### src/rtl/rr_arb_pkg.sv
// Shared types and helpers for the lockable round-robin arbiter.
// The helpers use 32-bit operands, so N is limited to 32 requesters.
package rr_arb_pkg;

  typedef enum logic [1:0] {
    IDLE = 2'd0,
    GNT  = 2'd1,
    HOLD = 2'd2
  } arb_state_t;

  localparam int unsigned OH_MAX = 32;

  // OR-reduction encode; exact for one-hot input and 0 for an all-zero input.
  function automatic logic [31:0] onehot2bin(input logic [OH_MAX-1:0] oh);
    logic [31:0] idx;
    idx = 32'd0;
    for (int i = 0; i < OH_MAX; i++) begin
      idx = idx | (oh[i] ? 32'(i) : 32'd0);
    end
    return idx;
  endfunction

  function automatic logic [31:0] wrap_inc(input logic [31:0] idx, input logic [31:0] n);
    return (idx >= n - 32'd1) ? 32'd0 : idx + 32'd1;
  endfunction

endpackage

### src/rtl/rr_arb_lock_pick.sv
// Combinational round-robin pick: rotate req by ptr, take the lowest set bit,
// then map the offset back to an absolute index with an explicit mod-N wrap.
module rr_pick
  import rr_arb_pkg::*;
#(
  parameter int N   = 4,
  parameter int IDW = $clog2(N)
) (
  input  logic [N-1:0]   req,
  input  logic [IDW-1:0] ptr,
  output logic           any,
  output logic [IDW-1:0] win_id
);

  logic [2*N-1:0] dbl_s;
  logic [N-1:0]   rot_s;
  logic [IDW:0]   off_s;
  logic [IDW:0]   sum_s;
  logic           found_s;

  // Rotate-and-priority-encode; the doubled vector makes any N work.
  always_comb begin
    dbl_s   = {req, req} >> ptr;
    rot_s   = dbl_s[N-1:0];
    off_s   = {(IDW+1){1'b0}};
    found_s = 1'b0;
    for (int i = 0; i < N; i++) begin
      if (!found_s && rot_s[i]) begin
        off_s   = (IDW+1)'(i);
        found_s = 1'b1;
      end else begin
        off_s   = off_s;
      end
    end
    any   = |req;
    sum_s = {1'b0, ptr} + off_s;
    if (sum_s >= (IDW+1)'(N)) begin
      win_id = IDW'(sum_s - (IDW+1)'(N));
    end else begin
      win_id = IDW'(sum_s);
    end
  end

endmodule

### src/rtl/rr_arb_lock.sv
// N-way round-robin arbiter with registered one-hot grant, burst locking
// and a bounded hold counter that forces preemption of a locking owner.
module rr_arb_lock
  import rr_arb_pkg::*;
#(
  parameter int N        = 4,
  parameter int MAX_HOLD = 8,
  parameter int IDW      = $clog2(N),
  parameter int HCW      = $clog2(MAX_HOLD + 1)
) (
  input  logic           clk,
  input  logic           rst,
  input  logic [N-1:0]   req,
  input  logic [N-1:0]   lock,
  output logic [N-1:0]   gnt,
  output logic [IDW-1:0] gnt_id,
  output logic           gnt_vld,
  output logic           preempt
);

  arb_state_t     state_r, state_s;
  logic [IDW-1:0] ptr_r, ptr_s;
  logic [HCW-1:0] hold_r, hold_s;
  logic [N-1:0]   gnt_s;
  logic [IDW-1:0] gnt_id_s;
  logic           vld_s;
  logic           preempt_s;
  logic           any_s;
  logic [IDW-1:0] win_s;
  logic           keep_s;
  logic           at_max_s;

  rr_pick #(.N(N), .IDW(IDW)) u_pick (
    .req    (req),
    .ptr    (ptr_r),
    .any    (any_s),
    .win_id (win_s)
  );

  // Owner lock request and saturation of the hold counter.
  always_comb begin
    keep_s   = (state_r != IDLE) && req[gnt_id] && lock[gnt_id];
    at_max_s = (hold_r == HCW'(MAX_HOLD));
  end

  // Next-state, next-grant and preempt decision.
  always_comb begin
    state_s   = state_r;
    ptr_s     = ptr_r;
    hold_s    = hold_r;
    gnt_s     = gnt;
    preempt_s = 1'b0;
    case (state_r)
      IDLE, GNT, HOLD: begin
        if (keep_s && !at_max_s) begin
          state_s = HOLD;
          hold_s  = hold_r + HCW'(1);
        end else begin
          // A lock reaching this branch means the hold budget ran out.
          preempt_s = keep_s;
          if (any_s) begin
            gnt_s   = {{(N-1){1'b0}}, 1'b1} << win_s;
            ptr_s   = IDW'(wrap_inc(32'(win_s), 32'(N)));
            hold_s  = HCW'(1);
            state_s = GNT;
          end else begin
            gnt_s   = {N{1'b0}};
            hold_s  = {HCW{1'b0}};
            state_s = IDLE;
          end
        end
      end
      default: begin
        gnt_s   = {N{1'b0}};
        hold_s  = {HCW{1'b0}};
        state_s = IDLE;
      end
    endcase
    gnt_id_s = IDW'(onehot2bin(32'(gnt_s)));
    vld_s    = |gnt_s;
  end

  // State and output registers.
  always_ff @(posedge clk or posedge rst) begin
    if (rst) begin
      state_r <= IDLE;
      ptr_r   <= {IDW{1'b0}};
      hold_r  <= {HCW{1'b0}};
      gnt     <= {N{1'b0}};
      gnt_id  <= {IDW{1'b0}};
      gnt_vld <= 1'b0;
      preempt <= 1'b0;
    end else begin
      state_r <= state_s;
      ptr_r   <= ptr_s;
      hold_r  <= hold_s;
      gnt     <= gnt_s;
      gnt_id  <= gnt_id_s;
      gnt_vld <= vld_s;
      preempt <= preempt_s;
    end
  end

endmodule

### config.mk
export PLATFORM = ihp-sg13g2
export DESIGN_NAME = rr_arb_lock
export DESIGN_NICKNAME = d
export VERILOG_FILES = /design/src/rtl/rr_arb_pkg.sv /design/src/rtl/rr_arb_lock_pick.sv /design/src/rtl/rr_arb_lock.sv
export SDC_FILE = /design/constraint.sdc
export NUM_CORES = 1
export LEC_CHECK = 0
export ABC_AREA = 1
export BUFFER_PORTS_ARGS = -buffer_cell sg13g2_buf_2
export CORE_AREA = 22 22 85 88
export DETAILED_ROUTE_END_ITERATION = 8
export DIE_AREA = 0 0 107 110
export GPL_ROUTABILITY_DRIVEN = 0
export PLACE_DENSITY_LB_ADDON = 0.1
export SLEW_MARGIN = 20
export SYNTH_ARGS = -nofsm -noshare
export SYNTH_HDL_FRONTEND = slang
export SYNTH_SLANG_ARGS = --single-unit
### constraint.sdc
create_clock -name clk -period 1.45 [get_ports clk]
set_input_delay 0.2175 -clock clk [delete_from_list [all_inputs] [get_ports clk]]
set_output_delay 0.2175 -clock clk [all_outputs]
set_load 0.03 [all_outputs]
==> results of run 1 <==
## area by class of cell
class | count | share of cell area (%)
multi-input combinational | 96 | 44.21
timing repair buffer | 20 | 8.915
clock buffer | 5 | 2.298
sequential | 16 | 39.89
inverter | 12 | 4.687
## critical path, stage by stage, from the launching register on
cell             delay, ns
sg13g2_dfrbpq_2       0.26
sg13g2_inv_8          0.05
sg13g2_nand2_2        0.04
sg13g2_nand3_1        0.12
sg13g2_a21oi_2        0.11
sg13g2_nand3_1        0.17
sg13g2_nand2_1        0.09
sg13g2_nor2_2         0.06
sg13g2_a21oi_2        0.09
sg13g2_nor2b_1        0.12
sg13g2_nand2_1        0.05
## flip-flops by register name, indices dropped and copies added, names as in the netlist
name     cells
gnt_id       2
state_r      2
gnt_vld      1
hold_r       4
gnt          4
preempt      1
ptr_r        2
## cells by family after synthesis
| logic type | after synthesis | synth area share, % |
|---|---|---|
| AO/OA/AOI/OAI | 7 | 5.116 |
| XOR/XNOR | 1 | 0.8189 |
| buffers and inverters | 13 | 6.551 |
| flip-flops | 16 | 44.22 |
| AND/OR/NAND/NOR | 88 | 43.30 |
## layout by cell type (no fill, tap or decap)
master	netlist	final
sg13g2_a21o_1	1	1
sg13g2_a21oi_2	4	4
sg13g2_a22oi_1	1	1
sg13g2_buf_1	0	3
sg13g2_buf_2	0	22
sg13g2_dfrbpq_1	16	14
sg13g2_dfrbpq_2	0	2
sg13g2_inv_1	9	9
sg13g2_inv_2	1	1
sg13g2_inv_8	2	2
sg13g2_nand2_1	33	33
sg13g2_nand2_2	13	13
sg13g2_nand2b_1	1	1
sg13g2_nand3_1	18	18
sg13g2_nand3b_1	1	1
sg13g2_nand4_1	2	2
sg13g2_nor2_1	7	7
sg13g2_nor2_2	5	5
sg13g2_nor2b_1	3	3
sg13g2_nor3_1	3	3
sg13g2_nor4_1	1	1
sg13g2_o21ai_1	1	1
sg13g2_or2_1	1	1
sg13g2_xnor2_1	1	1
## layer usage
layer	track usage (%)	share of wire [%]	up-vias
Metal1	-	-	463
Metal2	9.273	50	369
Metal3	6.911	49	8
Metal4	0	0.61	0
Metal5	0	0	-
## cell usage after synthesis, types with 2 or more instances
cell type / number / area share, %
sg13g2_nand2_1: 33 / 14
sg13g2_nand3_1: 18 / 9.2
sg13g2_dfrbpq_1: 16 / 44
sg13g2_nand2_2: 13 / 8.0
sg13g2_inv_1: 9 / 2.8
sg13g2_nor2_1: 7 / 2.9
sg13g2_nor2_2: 5 / 3.1
sg13g2_a21oi_2: 4 / 3.3
sg13g2_nor2b_1: 3 / 1.5
sg13g2_nor3_1: 3 / 1.5
sg13g2_inv_8: 2 / 2.0
sg13g2_nand4_1: 2 / 1.2
## power by group
group | switching [mW] | internal (mW)
combinational | 0.610 | 0.353
sequential | 0.0896 | 0.849
clock | 0.0936 | 0.0681
## through the flow
step                cell area (µm²)  worst slack, ns
global placement               1925           0.1327
detailed placement             1925           0.1274
CTS                            1970           0.1108
global route                   1974          0.03214
floorplan                      1773           0.2891
finish                         1974           0.1960
## path summary, 6_finish.rpt
kind	start	end	slack [ns]	cells past startpoint
worst max-delay path	ptr_r[0]	gnt_vld	0.20	10
worst min-delay path	hold_r[0]	hold_r[0]	0.30	1
worst max register to register	ptr_r[0]	gnt_vld	0.20	10
worst min register to register	hold_r[0]	hold_r[0]	0.30	1
max in group asynchronous	rst	gnt_id[0]	0.85	3
min in group asynchronous	rst	preempt	0.37	2
==> impl_metrics.py, run 1 <==
metrics = {
    "finish": {
        "diodes": 0,
        "final.fill_count": 261,
        "multi_input_combinational_cell_area_um2": 872.7,
        "final_util_pct": 48.86,
        "layout-area-overhead-vs-synth_pct": 11.36,
        "fin_cells": 149,
        "layout.area.seq_um2": 787.5,
        "drive_gt1_share_pct": 32.89,
        "layout.nets": 161,
    },
    "yosys": {
        "ys_warn_count": 1,
        "ys_seq_elements": 16,
        "synth_area_mm2": 0.001773,
        "avgSynthCellArea_um2": 14.18,
        "syn-num-nets": 135,
        "synth-main-ff-cell": "sg13g2_dfrbpq_1",
        "synth_cells": 125,
        "netlist-cell-type-count": 22,
        "synth-seq-area-share_pct": 44.22,
    },
    "clock_network": {
        "cts_buffer_depth": 2,
        "tritoncts": "done",
        "ctsRootBufferMaster": "sg13g2_buf_2",
        "cts_inserted_buffers": 5,
        "postcts_resize_cnt": 0,
        "h_tree_depth": 2,
        "hold_buffer_count_at_cts": 0,
        "cts.sinks": 16,
        "post_cts_repair_setup_buffers": 0,
        "clk-insertion-delay-late_ns": 0.18,
        "path_clk_slew_ns": 0.05,
    },
    "worst_setup_path": {
        "crit_path_end_kind": "register",
        "startpoint_type": "register",
        "critical_path_arrival_ns": 1.32,
        "critPathKind": "reg -> reg",
        "crit_fanout": 7,
        "cp_data_required_time_ns": 1.52,
    },
    "drt": {
        "wl_metal3_mm": 1.517,
        "dr.pass1.iters": 4,
        "viasPerCell": 5.638,
        "routed-via-count": 840,
        "wirelength_mm": 3.092,
        "wl_metal2_mm": 1.555,
        "antenna_left": 0,
        "wl_metal4_um": 19,
        "route.detailed.drc": 0,
        "wire_per_inst_um": 20.75,
        "first_iter_violations": 26,
    },
    "sta": {
        "min_period_ns": 1.254,
        "setup_viol": 0,
        "finalHoldViolCount": 0,
        "relSlewSlack_pct": 93.29,
        "maxSlewViolCount": 0,
        "fin_crit_sh_pct": 86.48,
        "worst_clock_skew_ns": 0.006242,
        "holdWs_ns": 0.3040,
        "grt_setup_unrepaired": "no",
        "pin_slew_with_the_least_headroom_to_its_limit_ns": 0.1682,
        "finalSetupTns_ns": 0,
        "fanout_violations": 0,
        "fmax_mhz": 797.4,
    },
    "global_routing": {
        "antenna_found_initial": 0,
        "grt-ovfl-total": 0,
        "grt_start_max_net_pins": 9,
        "grt_first_pass_wirelength_mm": 5.083,
        "globalRouteTotalUtil_pct": 3.990,
        "grt_pass1_vias": 908,
    },
    "floorplan": {
        "row_count": 17,
        "nWellTaps": 0,
        "floorplan.initialDensity_pct": 43.87,
        "die_h_um": 110,
        "die_width_um": 107,
        "dieArea_mm2": 0.01177,
        "core_area_mm2": 0.004041,
        "floorplan.io_pins": 18,
    },
    "placement": {
        "hpwl_mm": 2.532,
        "dp_cells": 144,
        "place.port_buffers": 17,
    },
    "power_and_ir_drop": {
        "power.leakage_nw": 135.8,
        "ir_drop_mv": 12.98,
        "report.power.total_mw": 2.063,
        "areal_power_density_over_the_cells_mw_per_mm2": 1045,
    },
    "hold_path": {
        "hold_path_class": "reg -> reg",
    },
    "status": {
        "status": "completed",
    },
    "run": {
        "maxCapViolCount": 0,
    },
}
(Power assumes the default switching activity.)
==> inputs of run 2 (changes only) <==
ABC_AREA = default   (was 1)
clock period = 1.1 ns   (was 1.45 ns; I/O delays follow)
==> impl_metrics.py, run 2 <==
metrics = {
    "drt": {
        "wirelength_mm": 3.369,
        "route.detailed.drc": 0,
        "dr.pass1.iters": 4,
        "routed-via-count": 881,
        "wire_per_inst_um": 22.31,
        "viasPerCell": 5.834,
        "first_iter_violations": 51,
        "antenna_left": 0,
    },
    "yosys": {
        "synth-seq-area-share_pct": 44.04,
        "synth_largest_type_area_fraction_pct": 44.04,
        "avgSynthCellArea_um2": 15.89,
        "synth_area_mm2": 0.001780,
        "ys_seq_elements": 16,
        "syn-num-nets": 122,
        "synth-main-ff-cell": "sg13g2_dfrbpq_1",
        "ys_warn_count": 1,
        "synth_cells": 112,
        "synth_area_leader_cell": "sg13g2_dfrbpq_1",
        "synth.top_cells.by_area": "sg13g2_dfrbpq_1, sg13g2_o21ai_1, sg13g2_nand2_1, sg13g2_buf_8, sg13g2_a22oi_1",
        "netlist-cell-type-count": 29,
        "synth_commonest_cells": "sg13g2_dfrbpq_1, sg13g2_o21ai_1, sg13g2_nand2_1",
    },
    "global_routing": {
        "grt_pass1_vias": 918,
        "grt_start_max_net_pins": 9,
        "grt_first_pass_wirelength_mm": 5.457,
        "globalRouteTotalUtil_pct": 4.313,
        "antenna_found_initial": 0,
        "grt-ovfl-total": 0,
    },
    "worst_setup_path": {
        "critical_path_arrival_ns": 1.10,
        "crit_fanout": 5,
        "crit_path_end_kind": "register",
        "startpoint_type": "register",
        "cp_data_required_time_ns": 1.17,
        "critPathKind": "reg -> reg",
    },
    "finish": {
        "diodes": 0,
        "final_common_cell": "sg13g2_buf_2",
        "post-route-cell-area_mm2": 0.002061,
        "layout-area-overhead-vs-synth_pct": 15.80,
        "final_util_pct": 51.01,
        "layout.nets": 163,
        "fin_cells": 151,
        "top_regs": "gnt: 4 flops, hold_r: 4 flops",
        "final.fill_count": 256,
        "layout.area.seq_um2": 787.5,
        "drive_gt1_share_pct": 21.85,
        "multi_input_combinational_cell_area_um2": 852.8,
        "most_used_cells_in_the_layout_excluding_fill_and_tap_cells": "sg13g2_buf_2, sg13g2_buf_1, sg13g2_o21ai_1",
    },
    "power_and_ir_drop": {
        "seq_power_share_pct": 49.2,
        "ir_drop_mv": 6.542,
        "power.switching_uw": 786.2,
        "proportion_of_power_drawn_by_the_clock_network_pct": 8.6,
        "areal_power_density_over_the_cells_mw_per_mm2": 1182,
        "cell_internal_pwr_mw": 1.650,
        "power.leakage_nw": 129.7,
        "power.share.combinational_pct": 42.2,
        "power.switching_fraction_pct": 32.27,
    },
    "sta": {
        "fmax_mhz": 962.9,
        "grt_setup_unrepaired": "no",
        "min_period_ns": 1.039,
        "maxSlewViolCount": 0,
        "worst_clock_skew_ns": 0.002524,
        "fanout_violations": 0,
        "holdWs_ns": 0.3143,
        "finalHoldViolCount": 0,
        "pin_slew_with_the_least_headroom_to_its_limit_ns": 0.1997,
        "setup_viol": 0,
        "relSlewSlack_pct": 92.04,
        "fin_crit_sh_pct": 94.41,
    },
    "clock_network": {
        "cts.sinks": 16,
        "h_tree_depth": 2,
        "hold_buffer_count_at_cts": 0,
        "clk-insertion-delay-late_ns": 0.18,
        "cts_inserted_buffers": 5,
        "tritoncts": "done",
        "cts_buffer_depth": 2,
        "ctsRootBufferMaster": "sg13g2_buf_2",
        "path_clk_slew_ns": 0.05,
    },
    "floorplan": {
        "nWellTaps": 0,
        "die_width_um": 107,
        "core_area_mm2": 0.004041,
        "die_h_um": 110,
        "floorplan.io_pins": 18,
        "floorplan.initialDensity_pct": 44.05,
        "row_count": 17,
        "dieArea_mm2": 0.01177,
    },
    "hold_path": {
        "hold_path_class": "in -> async",
    },
    "placement": {
        "hpwl_mm": 2.676,
        "dp_cells": 142,
        "place.port_buffers": 17,
        "placement.cell_area_mm2": 0.001980,
    },
    "status": {
        "status": "completed",
    },
    "run": {
        "maxCapViolCount": 0,
    },
}
-- run 2: changes by cell type in the layout (fill, tap and decap cells not counted), moves of 6 or more --
cell	before	now
sg13g2_a21oi_1	0	6
sg13g2_buf_1	3	18
sg13g2_nand2_1	33	15
sg13g2_nand2_2	13	1
sg13g2_nand3_1	18	1
sg13g2_o21ai_1	1	16
-- run 2: power groups by stage --
stage	sequential [mW]	combinational (mW)	clock (mW)
floorplan	1.26	0.705	0
global placement	1.21	0.981	0
detailed placement	1.20	0.981	0
CTS	1.19	0.989	0.218
global route	1.22	1.13	0.247
finish	1.20	1.03	0.209
-- run 2: what timing repair did --
item	CTS	global route
setup buffers	0	4
setup endpoints to repair	0	4
gates resized for setup	0	4
-- run 2: cell type report --
| cell class | count | share of cell area, % |
|---|---|---|
| timing repair buffer | 39 | 16.29 |
| clock buffer | 5 | 2.201 |
| sequential | 16 | 38.20 |
| multi-input combinational | 84 | 41.37 |
| inverter | 7 | 1.937 |
-- run 2: kinds of logic (layout without fill, tap and decap cells) --
kind of cell | count (synthesis) | count (layout) | synth area share [%]
muxes | 3 | 3 | 4.180
and+or+nand+nor | 44 | 44 | 21.82
DFF | 16 | 16 | 44.04
AOI/OAI and AO/OA | 33 | 33 | 18.64
xor gates and xnor gates | 4 | 4 | 3.262
buffers and inverters | 12 | 51 | 8.054
-- run 2: final timing paths --
kind / from / to / cells after the start / slack (ns)
worst min register to register: gnt[0] / gnt[0] / 2 / 0.32
max in group asynchronous: rst / gnt_id[0] / 3 / 0.60
worst max register to register: gnt_id[1] / ptr_r[1] / 5 / 0.06
worst min-delay path: rst / ptr_r[1] / 2 / 0.31
min in group clk: req[3] / gnt[0] / 4 / 0.32
worst max-delay path: gnt_id[1] / ptr_r[1] / 5 / 0.06
-- run 2: per-stage QoR --
step	worst slack [ns]	setup TNS, ns	total power, mW
floorplan	0.02565	0	1.964
global placement	-0.003875	-0.003875	2.187
global route	0.001277	0	2.591
CTS	0.01607	0	2.401
finish	0.06150	0	2.436
detailed placement	0.01014	0	2.185
-- run 2: worst max-delay path, stage by stage (launching register included) --
cell	delay, ns
sg13g2_dfrbpq_1	0.22
sg13g2_mux4_1	0.27
sg13g2_a21oi_1	0.08
sg13g2_nand2b_2	0.12
sg13g2_buf_1	0.08
sg13g2_mux2_1	0.16
-- run 2: per-layer routing --
layer,up-vias,global-route usage (%),wire [µm]
Metal5,-,0,0
Metal4,0,0,19
Metal3,7,6.369,1422
Metal2,394,11.44,1927
Metal1,480,-,-
==> inputs of run 3 (changes only) <==
clock period = 1.02 ns   (was 1.1 ns; I/O delays follow)
==> impl_metrics.py, run 3 (synthesis results as in run 2) <==
metrics = {
    "finish": {
        "top_regs": "gnt: 4 flops, hold_r: 4 flops",
        "final.fill_count": 240,
        "final_common_cell": "sg13g2_buf_1",
        "post-route-cell-area_mm2": 0.002224,
        "multi_input_combinational_cell_area_um2": 860.0,
        "drive_gt1_share_pct": 25.44,
        "diodes": 0,
        "layout.area.seq_um2": 791.1,
        "layout-area-overhead-vs-synth_pct": 24.97,
        "most_used_cells_in_the_layout_excluding_fill_and_tap_cells": "sg13g2_buf_1, sg13g2_buf_2, sg13g2_o21ai_1",
        "layout.nets": 178,
    },
    "status": {
        "status": "complete, but fails checks",
        "violated_checks": "setup timing",
    },
    "clock_network": {
        "clk-insertion-delay-late_ns": 0.19,
        "tritoncts": "done",
        "h_tree_depth": 2,
        "cts_buffer_depth": 2,
        "ctsRootBufferMaster": "sg13g2_buf_2",
        "hold_buffer_count_at_cts": 0,
        "path_clk_slew_ns": 0.05,
        "cts.sinks": 16,
        "cts_inserted_buffers": 5,
    },
    "drt": {
        "wire_per_inst_um": 21.24,
        "viasPerCell": 5.604,
        "first_iter_violations": 48,
        "route.detailed.drc": 0,
        "antenna_left": 0,
        "wl_metal3_mm": 1.523,
        "wl_metal4_um": 72,
        "dr.pass1.iters": 4,
        "routed-via-count": 947,
        "wl_metal2_mm": 1.980,
        "wirelength_mm": 3.589,
    },
    "sta": {
        "setup_viol": 4,
        "worst_clock_skew_ns": 0.005249,
        "pin_slew_with_the_least_headroom_to_its_limit_ns": 0.1382,
        "maxSlewViolCount": 0,
        "relSlewSlack_pct": 94.49,
        "finalHoldViolCount": 0,
        "grt_setup_unrepaired": "yes",
        "fanout_violations": 0,
        "fin_crit_sh_pct": 104.6,
        "min_period_ns": 1.067,
        "fmax_mhz": 937.3,
        "postLayoutSetupSlackWorst_ns": -0.04691,
    },
    "placement": {
        "placement.cell_area_mm2": 0.002083,
        "hpwl_mm": 2.813,
        "pre_cts_slack_ns": -0.06363,
        "place.port_buffers": 17,
    },
    "floorplan": {
        "floorplan.io_pins": 18,
        "row_count": 17,
        "die_h_um": 110,
        "nWellTaps": 0,
        "dieArea_mm2": 0.01177,
        "floorplan.initialDensity_pct": 44.05,
        "die_width_um": 107,
        "core_area_mm2": 0.004041,
    },
    "worst_setup_path": {
        "critical_path_arrival_ns": 1.14,
        "crit_path_end_kind": "register",
        "crit_fanout": 6,
        "startpoint_type": "register",
        "critPathKind": "reg -> reg",
        "cp_data_required_time_ns": 1.09,
    },
    "global_routing": {
        "grt_first_pass_wirelength_mm": 5.738,
        "grt_start_max_net_pins": 9,
        "antenna_found_initial": 0,
        "globalRouteTotalUtil_pct": 4.493,
        "grt-ovfl-total": 0,
        "grt_pass1_vias": 945,
    },
    "power_and_ir_drop": {
        "power.leakage_nw": 124.1,
        "ir_drop_mv": 6.883,
        "areal_power_density_over_the_cells_mw_per_mm2": 1250,
    },
    "hold_path": {
        "hold_path_class": "in -> async",
    },
    "run": {
        "maxCapViolCount": 0,
    },
}
run 3: repair_timing:
action	4_1_cts	5_1_grt
setup buffers	3	5
endpoints found under the setup margin	4	11
pin swaps	1	2
endpoints found under the hold margin	0	0
gates cloned	0	0
gates resized for setup	2	5
run 3: final cells by class:
type | count | area share, %
sequential | 16 | 35.56
multi-input combinational | 84 | 38.66
timing repair buffer | 54 | 20.96
clock buffer | 8 | 3.018
inverter | 7 | 1.794
run 3: power by group:
group          internal (mW)  switching, mW
registers               1.17          0.125
clock network          0.130          0.147
logic                  0.586          0.621
run 3: routing by layer:
layer / share of wire, % / track usage [%]
Metal4: 2.0 / 0
Metal2: 55 / 11.19
Metal5: 0.33 / 0
Metal3: 42 / 7.197
run 3: critical path, cell delays in order, from the launching register on:
cell and delay [ns]:
sg13g2_dfrbpq_2 0.21, sg13g2_mux4_1 0.27, sg13g2_a21oi_1 0.10, sg13g2_nand2b_2 0.14, sg13g2_buf_1 0.09, sg13g2_mux2_1 0.15
run 3: metrics by stage:
step	std cells	hold WS, ns	utilization [%]	TNS [ns]	power [mW]
6_report	169	0.2680	55.05	-0.1122	2.781
5_1_grt	169	0.2544	55.05	-0.8465	2.972
4_1_cts	165	0.2591	53.93	0	2.737
3_5_place_dp	154	0.3079	51.55	-0.1359	2.428
3_3_place_gp	154	0.2914	51.55	-0.06948	2.410
2_1_floorplan	112	0.2919	-	0	2.122
run 3: final timing paths:
path,start,to,slack (ns),cells past startpoint
worst max register to register,gnt_id[1],ptr_r[1],-0.05,5
worst min-delay path,rst,gnt[0],0.27,2
max in group asynchronous,rst,gnt[2],0.55,3
worst min register to register,hold_r[3],hold_r[3],0.32,2
worst max-delay path,gnt_id[1],ptr_r[1],-0.05,5
min in group clk,hold_r[3],hold_r[3],0.32,2
